### config.mk
export PLATFORM = ihp-sg13g2
export DESIGN_NAME = serial_pattern_gen_flat
export DESIGN_NICKNAME = d
export VERILOG_FILES = /design/src/rtl/serial_pattern_gen_if.sv /design/src/rtl/serial_pattern_gen.sv /design/src/flat_wrapper.sv
export SDC_FILE = /design/constraint.sdc
export NUM_CORES = 1
export LEC_CHECK = 0
export ABC_AREA = 1
export BUFFER_PORTS_ARGS = -buffer_cell sg13g2_buf_2
export CORE_AREA = 18 18 81 84
export CTS_CLUSTER_DIAMETER = 100
export DETAILED_ROUTE_END_ITERATION = 8
export DIE_AREA = 0 0 99 102
export HOLD_SLACK_MARGIN = 0.03
export PLACE_DENSITY = 0.71
export SETUP_SLACK_MARGIN = 0.4
export SLEW_MARGIN = 5
export SYNTH_ARGS = -nofsm -noshare
export SYNTH_HDL_FRONTEND = slang
export SYNTH_SLANG_ARGS = --single-unit
### constraint.sdc
create_clock -name clock -period 1.4 [get_ports clock]
set_clock_uncertainty 0.15 [all_clocks]
set_input_delay 0.28 -clock clock [delete_from_list [all_inputs] [get_ports clock]]
set_output_delay 0.28 -clock clock [all_outputs]
set_load 0.02 [all_outputs]
### src/rtl/serial_pattern_gen_if.sv
// Bundle between a pattern-transmitter client and serial_pattern_gen.
// The master side requests transmissions; the slave side drives the serial line and status.
interface serial_pattern_gen_if #(
    parameter int WIDTH = 8,
    parameter int CNT_W = 4
);
    logic             start;
    logic             abort;
    logic [WIDTH-1:0] pattern;
    logic [CNT_W-1:0] repeat_cnt;   // "repeat" is a reserved word; extra passes beyond the first
    logic             out;
    logic             busy;
    logic             done;

    modport master (
        output start, abort, pattern, repeat_cnt,
        input  out, busy, done
    );

    modport slave (
        input  start, abort, pattern, repeat_cnt,
        output out, busy, done
    );
endinterface

### src/rtl/serial_pattern_gen.sv
// Serial 1-bit pattern transmitter: sends a captured WIDTH-bit pattern MSB-first,
// back-to-back for repeat_cnt+1 passes, then pulses done for one cycle.
module serial_pattern_gen #(
    parameter int WIDTH = 8,
    parameter int CNT_W = 4
) (
    input  logic                clock,
    input  logic                reset,
    serial_pattern_gen_if.slave bus
);
    localparam int BIT_W = (WIDTH > 2) ? $clog2(WIDTH) : 1;

    typedef enum logic [1:0] {IDLE, SHIFT, DONE} state_t;

    state_t           state_q, state_d;
    logic [WIDTH-1:0] pat_q, pat_d;
    logic [CNT_W-1:0] rep_q, rep_d;
    logic [BIT_W-1:0] bit_q, bit_d;
    logic             out_q, out_d;
    logic             busy_q, busy_d;
    logic             done_q, done_d;

    always_ff @(posedge clock or posedge reset) begin
        if (reset) begin
            state_q <= IDLE;
            pat_q   <= '0;
            rep_q   <= '0;
            bit_q   <= '0;
            out_q   <= 1'b0;
            busy_q  <= 1'b0;
            done_q  <= 1'b0;
        end else begin
            state_q <= state_d;
            pat_q   <= pat_d;
            rep_q   <= rep_d;
            bit_q   <= bit_d;
            out_q   <= out_d;
            busy_q  <= busy_d;
            done_q  <= done_d;
        end
    end

    // DONE accepts a new start exactly like IDLE so a held start streams with one gap cycle.
    always_comb begin
        state_d = state_q;
        pat_d   = pat_q;
        rep_d   = rep_q;
        bit_d   = bit_q;
        case (state_q)
            IDLE, DONE: begin
                if (bus.start) begin
                    pat_d   = bus.pattern;
                    rep_d   = bus.repeat_cnt;
                    bit_d   = BIT_W'(WIDTH - 1);
                    state_d = SHIFT;
                end else begin
                    state_d = IDLE;
                end
            end
            SHIFT: begin
                if (bus.abort) begin
                    state_d = IDLE;
                end else if (bit_q != '0) begin
                    bit_d = bit_q - 1'b1;
                end else if (rep_q != '0) begin
                    rep_d = rep_q - 1'b1;
                    bit_d = BIT_W'(WIDTH - 1);
                end else begin
                    state_d = DONE;
                end
            end
            default: state_d = IDLE;
        endcase
    end

    // Outputs are a function of the next state so they appear registered on the same edge.
    always_comb begin
        out_d  = 1'b0;
        busy_d = 1'b0;
        done_d = 1'b0;
        case (state_d)
            SHIFT: begin
                out_d  = pat_d[bit_d];
                busy_d = 1'b1;
            end
            DONE:    done_d = 1'b1;
            default: ;
        endcase
    end

    assign bus.out  = out_q;
    assign bus.busy = busy_q;
    assign bus.done = done_q;
endmodule

### src/flat_wrapper.sv
// flat-port wrapper written by rule: the top's interface ports become plain ports
module serial_pattern_gen_flat 
#(
    parameter int WIDTH = 8,
    parameter int CNT_W = 4
)
  (clock, reset, bus_start, bus_abort, bus_pattern, bus_repeat_cnt, bus_out, bus_busy, bus_done);
  serial_pattern_gen_if #(.WIDTH(WIDTH), .CNT_W(CNT_W)) bus_i ();
  input  logic clock;
  input  logic reset;
  input wire logic [$bits(bus_i.start)-1:0] bus_start;
  input wire logic [$bits(bus_i.abort)-1:0] bus_abort;
  input wire logic [$bits(bus_i.pattern)-1:0] bus_pattern;
  input wire logic [$bits(bus_i.repeat_cnt)-1:0] bus_repeat_cnt;
  output wire logic [$bits(bus_i.out)-1:0] bus_out;
  output wire logic [$bits(bus_i.busy)-1:0] bus_busy;
  output wire logic [$bits(bus_i.done)-1:0] bus_done;
  assign bus_i.start = bus_start;
  assign bus_i.abort = bus_abort;
  assign bus_i.pattern = bus_pattern;
  assign bus_i.repeat_cnt = bus_repeat_cnt;
  assign bus_out = bus_i.out;
  assign bus_busy = bus_i.busy;
  assign bus_done = bus_i.done;
  serial_pattern_gen #(.WIDTH(WIDTH), .CNT_W(CNT_W)) u_core (.clock(clock), .reset(reset), .bus(bus_i));
endmodule
==> results of run 1 <==
-- power by group --
part / internal (mW) / switching [mW]
clock: 0.0833 / 0.120
combinational: 0.211 / 0.240
sequential: 0.853 / 0.0384
-- state kept, by name, summed over array words and instances (netlist names) --
register / count
u_core.bit_q: 3
u_core.rep_q: 4
u_core.bus.done: 1
u_core.bus.busy: 1
u_core.bus.out: 1
u_core.pat_q: 8
-- per-layer routing --
metal | vias to the layer above | routed length [um]
Metal1 | 489 | -
Metal2 | 422 | 1760
Metal3 | 48 | 1360
Metal4 | 0 | 287
Metal5 | - | 0
-- kinds of logic (layout without fill, tap and decap cells) --
| logic type | count (synthesis) | after routing |
|---|---|---|
| and+or+nand+nor | 50 | 50 |
| AOI/OAI and AO/OA | 23 | 23 |
| buffers and inverters | 22 | 78 |
| DFF | 18 | 18 |
| muxes | 1 | 1 |
-- cell type report --
class                           instances  area (um^2)  area share
Inverter                               20          129      0.0568
Sequential cell                        18          891       0.393
Clock buffer                            6         52.6      0.0232
Multi-Input combinational cell         74          740       0.326
Timing Repair Buffer                   50          445       0.196
Clock inverter                          2         10.9     0.00480
-- cells in the mapped netlist --
library cell | number | area (um^2)
dfrbpq_1 | 18 | 882
inv_1 | 17 | 92.5
o21ai_1 | 17 | 154
nand2_1 | 14 | 102
nand3_1 | 10 | 90.7
nand2b_1 | 8 | 72.6
nand2_2 | 6 | 65.3
a21oi_1 | 4 | 36.3
nor2_1 | 4 | 29.0
inv_2 | 3 | 21.8
nor2_2 | 2 | 21.8
a21oi_2 | 1 | 14.5
a22oi_1 | 1 | 10.8
buf_2 | 1 | 9.07
buf_4 | 1 | 14.5
mux2_1 | 1 | 18.1
nand2b_2 | 1 | 14.5
nand3b_1 | 1 | 12.7
nand4_1 | 1 | 10.9
nor2b_1 | 1 | 9.07
nor2b_2 | 1 | 12.7
nor4_1 | 1 | 10.9
-- worst paths after layout --
path	from	to	slack [ps]	cells past startpoint
setup / recovery	u_core.bus.busy	u_core.bus.out	190	10
hold / removal	bus_abort	u_core.bus.done	110	2
setup reg to reg	u_core.bus.busy	u_core.bus.out	190	10
hold reg to reg	u_core.rep_q[1]	u_core.rep_q[1]	160	2
max in group asynchronous	reset	u_core.rep_q[2]	580	3
min in group asynchronous	reset	u_core.bus.out	300	2
-- metrics by stage --
step | worst slack, ps | cell area (um^2) | power [mW] | hold slack (ps)
floorplan | 244 | 1770 | 1.15 | 121
global route | 98.4 | 2270 | 1.64 | 95.3
global placement | 111 | 1940 | 1.22 | 140
CTS | 205 | 2180 | 1.50 | 108
detailed placement | 74.1 | 1940 | 1.23 | 142
finish | 187 | 2270 | 1.55 | 107
-- worst max-delay path, cell delays in order (launching register included) --
cell and delay [ps]:
dfrbpq_2 210, inv_4 30, nor2_2 120, nand2_2 80
a21oi_2 70, nand2_2 90, nand2_2 90, a21oi_2 70
nand2_1 40, nand3_1 70, nor2b_2 90
-- repair_timing --
action | 4_1_cts | 5_1_grt
endpoints found under the setup margin | 8 | 11
setup buffers | 20 | 6
hold buffers | 0 | 0
cloned | 0 | 0
pin swaps | 11 | 13
resized for setup | 9 | 9
==> results.ini, run 1 <==
[clocking]
path_clk_slew_ps = 70
clock_latency_ps = 200
cts_buffers = 5
clock_path_buffers = 2
cts_tree = done
cts.htree.levels = 2
cts-root-buf = buf_2
cts.sinks = 18

[global_route]
antenna_found_initial = 0
grt.total_usage = 0.0487
grt_max_degree = 9
grtUsagemetal3 = 0.0687
grt_pass1_vias = 898
gr-usage-metal2 = 0.128
use_metal4 = 0.00423
gr-total-overflow = 0
grt_pass1_wl_um = 5310
busiest_layer = Metal2

[worst_setup_path]
cp_data_required_time_ps = 1350
critPathKind = reg -> reg
crit_path_start_kind = flop
cp_max_fo = 5
cp_data_arrival_time_ps = 1160
cp-end-kind = flop

[route]
ant_nets = 0
vias = 959
drt_iter0_markers = 77
drt-wirelength-per-cell_um = 20.1
viasPerCell = 5.64
routed_wirelength_um = 3410
drtPass1Iterations = 4
drc_errors = 0

[cells_and_area]
stdcell_count = 170
antennaDiodeCount = 0
layout_common_cells = buf_2 (28), buf_1 (25), inv_1 (17), o21ai_1 (17), dfrbpq_1 (13)
nets = 185
drive_gt1_frac = 0.382
syn_to_final_growth_pct = 33.0
fill_cells = 236
layout_commonest_cell = buf_2
fin_util = 0.566

[timing]
min_period_ps = 1210
hold_violations = 0
slew_violations = 0
maxSlewHeadroom = 0.915
setup_viol = 0
fmax_mhz = 824
post-route-period-util = 0.867
rsz0062_at_grt = yes
drv_fanout = 0
worst_pin_slew_ps = 213
timing.setup.tns_ps = 0

[worst_hold_path]
hold_class = in -> reg

[logic_synthesis]
synth-xor-area-share = 0
synth.cell_area_um2 = 1710
synthCells = 114
ys_seq_area_frac = 0.517
synth-compound-area-share = 0.127
yosysWarnings = 1
muxShareOfSynthArea = 0.0106
synth-simple-area-share = 0.265
syn_avg_cell_area_um2 = 15.0
synth_fp_nets = 130
synth_comb_area_leader = simple AND/OR/NAND/NOR gates
synth_cell_type_count = 22
ys_ff_latch = 18

[die]
taps = 0
dieWidth_um = 99
dieArea_um2 = 10100
core_area_um2 = 4010
start_util = 0.425
fp-row-count = 17
pin_count = 19
die_h_um = 102

[placed_design]
hpwlAfterDp_um = 2270
port_buffers = 18
dp.cells = 136
globalplace.congestion = 0.471

[pwr]
peakVddDrop_uv = 7190
leakagePower_nw = 120
powerDensity_nw_per_um2 = 682

[flow_run]
maxCapViolations = 0

[run_status]
status = complete, no violations

Note: power is estimated with default switching activity, not from simulation.
==> run 2: changes to the inputs <==
--- a/config.mk
+++ b/config.mk
@@ -12,7 +12,7 @@
 export DETAILED_ROUTE_END_ITERATION = 8
 export DIE_AREA = 0 0 99 102
 export HOLD_SLACK_MARGIN = 0.03
-export PLACE_DENSITY = 0.71
+export PLACE_DENSITY_LB_ADDON = 0.25
 export SETUP_SLACK_MARGIN = 0.4
 export SLEW_MARGIN = 5
 export SYNTH_ARGS = -nofsm -noshare
==> run 2 against run 1 <==
Compared with the run above: sequential power about the same; die area unchanged; worst hold slack improved by 2.2 ps; highest routed layer unchanged.
==> results.ini, run 2 (same netlist as run 1, synthesis figures left out) <==
[run_status]
status = complete, no violations  ; unchanged

[timing]
drv_fanout = 0  ; unchanged
post-route-period-util = 0.873  ; was 0.867
maxSlewHeadroom = 0.931  ; was 0.915
min_period_ps = 1220  ; was 1210 ps
setup_viol = 0  ; unchanged
worst_pin_slew_ps = 173  ; was 213 ps
fmax_mhz = 818  ; was 824 MHz
timing.setup.tns_ps = 0  ; unchanged
hold_violations = 0  ; unchanged
rsz0062_at_grt = yes  ; unchanged
slew_violations = 0  ; unchanged

[clocking]
clock_latency_ps = 200  ; about the same
clock_path_buffers = 2  ; unchanged
cts.htree.levels = 2  ; unchanged
cts_buffers = 5  ; unchanged
cts_tree = done  ; unchanged
cts.sinks = 18  ; unchanged
path_clk_slew_ps = 60  ; was 70 ps
cts-root-buf = buf_2  ; unchanged

[global_route]
antenna_found_initial = 0  ; unchanged
gr-total-overflow = 0  ; unchanged
grt_max_degree = 9  ; unchanged
grt.total_usage = 0.0507  ; was 0.0487
grt_pass1_vias = 936  ; was 898
grt_pass1_wl_um = 5470  ; was 5310 um

[pwr]
powerDensity_nw_per_um2 = 656  ; was 682 nW/um^2
peakVddDrop_uv = 5040  ; was 7190 uV
leakagePower_nw = 119  ; was 120 nW

[route]
drt-wirelength-per-cell_um = 18.9  ; was 20.1 um
drt_iter0_markers = 67  ; was 77
vias = 919  ; was 959
viasPerCell = 5.19  ; was 5.64
drtPass1Iterations = 5  ; was 4
drc_errors = 0  ; unchanged
routed_wirelength_um = 3350  ; was 3410 um
ant_nets = 0  ; unchanged

[die]
dieArea_um2 = 10100  ; unchanged
start_util = 0.425  ; unchanged
dieWidth_um = 99  ; unchanged
pin_count = 19  ; unchanged
die_h_um = 102  ; unchanged
taps = 0  ; unchanged
core_area_um2 = 4010  ; unchanged
fp-row-count = 17  ; unchanged

[cells_and_area]
layout_common_cells = buf_1 (31), buf_2 (28), o21ai_1 (17), inv_1 (16), dfrbpq_1 (13)  ; was buf_2 (28), buf_1 (25), inv_1 (17), o21ai_1 (17), dfrbpq_1 (13)
drive_gt1_frac = 0.362  ; was 0.382
largest_register_ffs = 8  ; unchanged
nets = 192  ; was 185
syn_to_final_growth_pct = 38.2  ; was 33.0%
antennaDiodeCount = 0  ; unchanged
layout_commonest_cell = buf_1  ; was buf_2
fill_cells = 218  ; was 236
top_register = u_core.pat_q  ; unchanged
stdcell_count = 177  ; was 170
largestRegisters = u_core.pat_q (8), u_core.rep_q (4), u_core.bit_q (3)  ; unchanged

[worst_setup_path]
cp_data_arrival_time_ps = 1150  ; was 1160 ps
cp_max_fo = 6  ; was 5
crit_path_start_kind = flop  ; unchanged
critPathKind = reg -> reg  ; unchanged
ff2ff_setup_slack_ps = 180  ; was 190 ps
cp-end-kind = flop  ; unchanged
cp_data_required_time_ps = 1330  ; was 1350 ps

[flow_run]
maxCapViolations = 0  ; unchanged

[placed_design]
hpwlAfterDp_um = 2330  ; was 2270 um
dp.cells = 137  ; was 136
port_buffers = 18  ; unchanged
globalplace.congestion = 0.473  ; was 0.471

[worst_hold_path]
hold_class = in -> reg  ; unchanged

run 2: cell types whose count changed in the layout (fill, tap and decap cells not counted), sizes merged:
cell	before	now
buf	56	63
run 2: worst paths after layout:
check | cells past startpoint | start | end
setup / recovery | 11 | u_core.bus.busy | u_core.bus.out
hold / removal | 2 | bus_abort | u_core.bus.done
setup reg to reg | 11 | u_core.bus.busy | u_core.bus.out
hold reg to reg | 2 | u_core.rep_q[2] | u_core.rep_q[2]
max in group asynchronous | 3 | reset | u_core.pat_q[2]
min in group asynchronous | 2 | reset | u_core.bus.busy
run 2: critical path, stage by stage (launching register included):
cell	delay [ps]
dfrbpq_2	210
inv_4	30
nor2_2	110
nand2_2	80
a21oi_2	70
nand2_2	80
buf_1	90
nand3_1	50
nand3_1	70
nand3_1	60
nand2_1	60
nor2b_2	50
run 2: layout make-up:
cell class	count	area (um^2)	area share
Inverter	20	131	0.0554
Clock inverter	2	10.9	0.00462
Timing Repair Buffer	57	543	0.230
Multi-Input combinational cell	74	729	0.309
Clock buffer	6	52.6	0.0223
Sequential cell	18	891	0.378
run 2: repair_timing:
action                                  in CTS  in global routing
endpoints found under the setup margin       7                 14
gates resized for setup                      4                 19
pin swaps                                    9                 12
hold buffers                                 0                  0
setup buffers                               13                 19
run 2: metrics by stage:
stage                     cell area, um^2  setup slack (ps)  power, mW   util  hold slack, ps
after detailed placement             1930              52.0       1.23  0.482             140
after CTS                            2100               171       1.47  0.525             101
final                                2360               177       1.55  0.588             109
after global placement               1930              68.9       1.23  0.482             138
after floorplan                      1770               244       1.15      -             121
after global routing                 2360              72.3       1.64  0.588            84.6
run 2: where the power goes:
group / total [mW] / internal (mW) / switching, mW
Sequential: 0.895 / 0.853 / 0.0418
Combinational: 0.448 / 0.215 / 0.233
Clock: 0.203 / 0.0832 / 0.119
run 2: per-layer routing:
layer | vias to the layer above | share of wire | routed length, um | track usage
Metal4 | 0 | 0.023 | 78 | 0
Metal2 | 400 | 0.57 | 1920 | 0.131
Metal3 | 16 | 0.40 | 1360 | 0.0773
Metal1 | 503 | - | - | -
Metal5 | - | 0 | 0 | 0
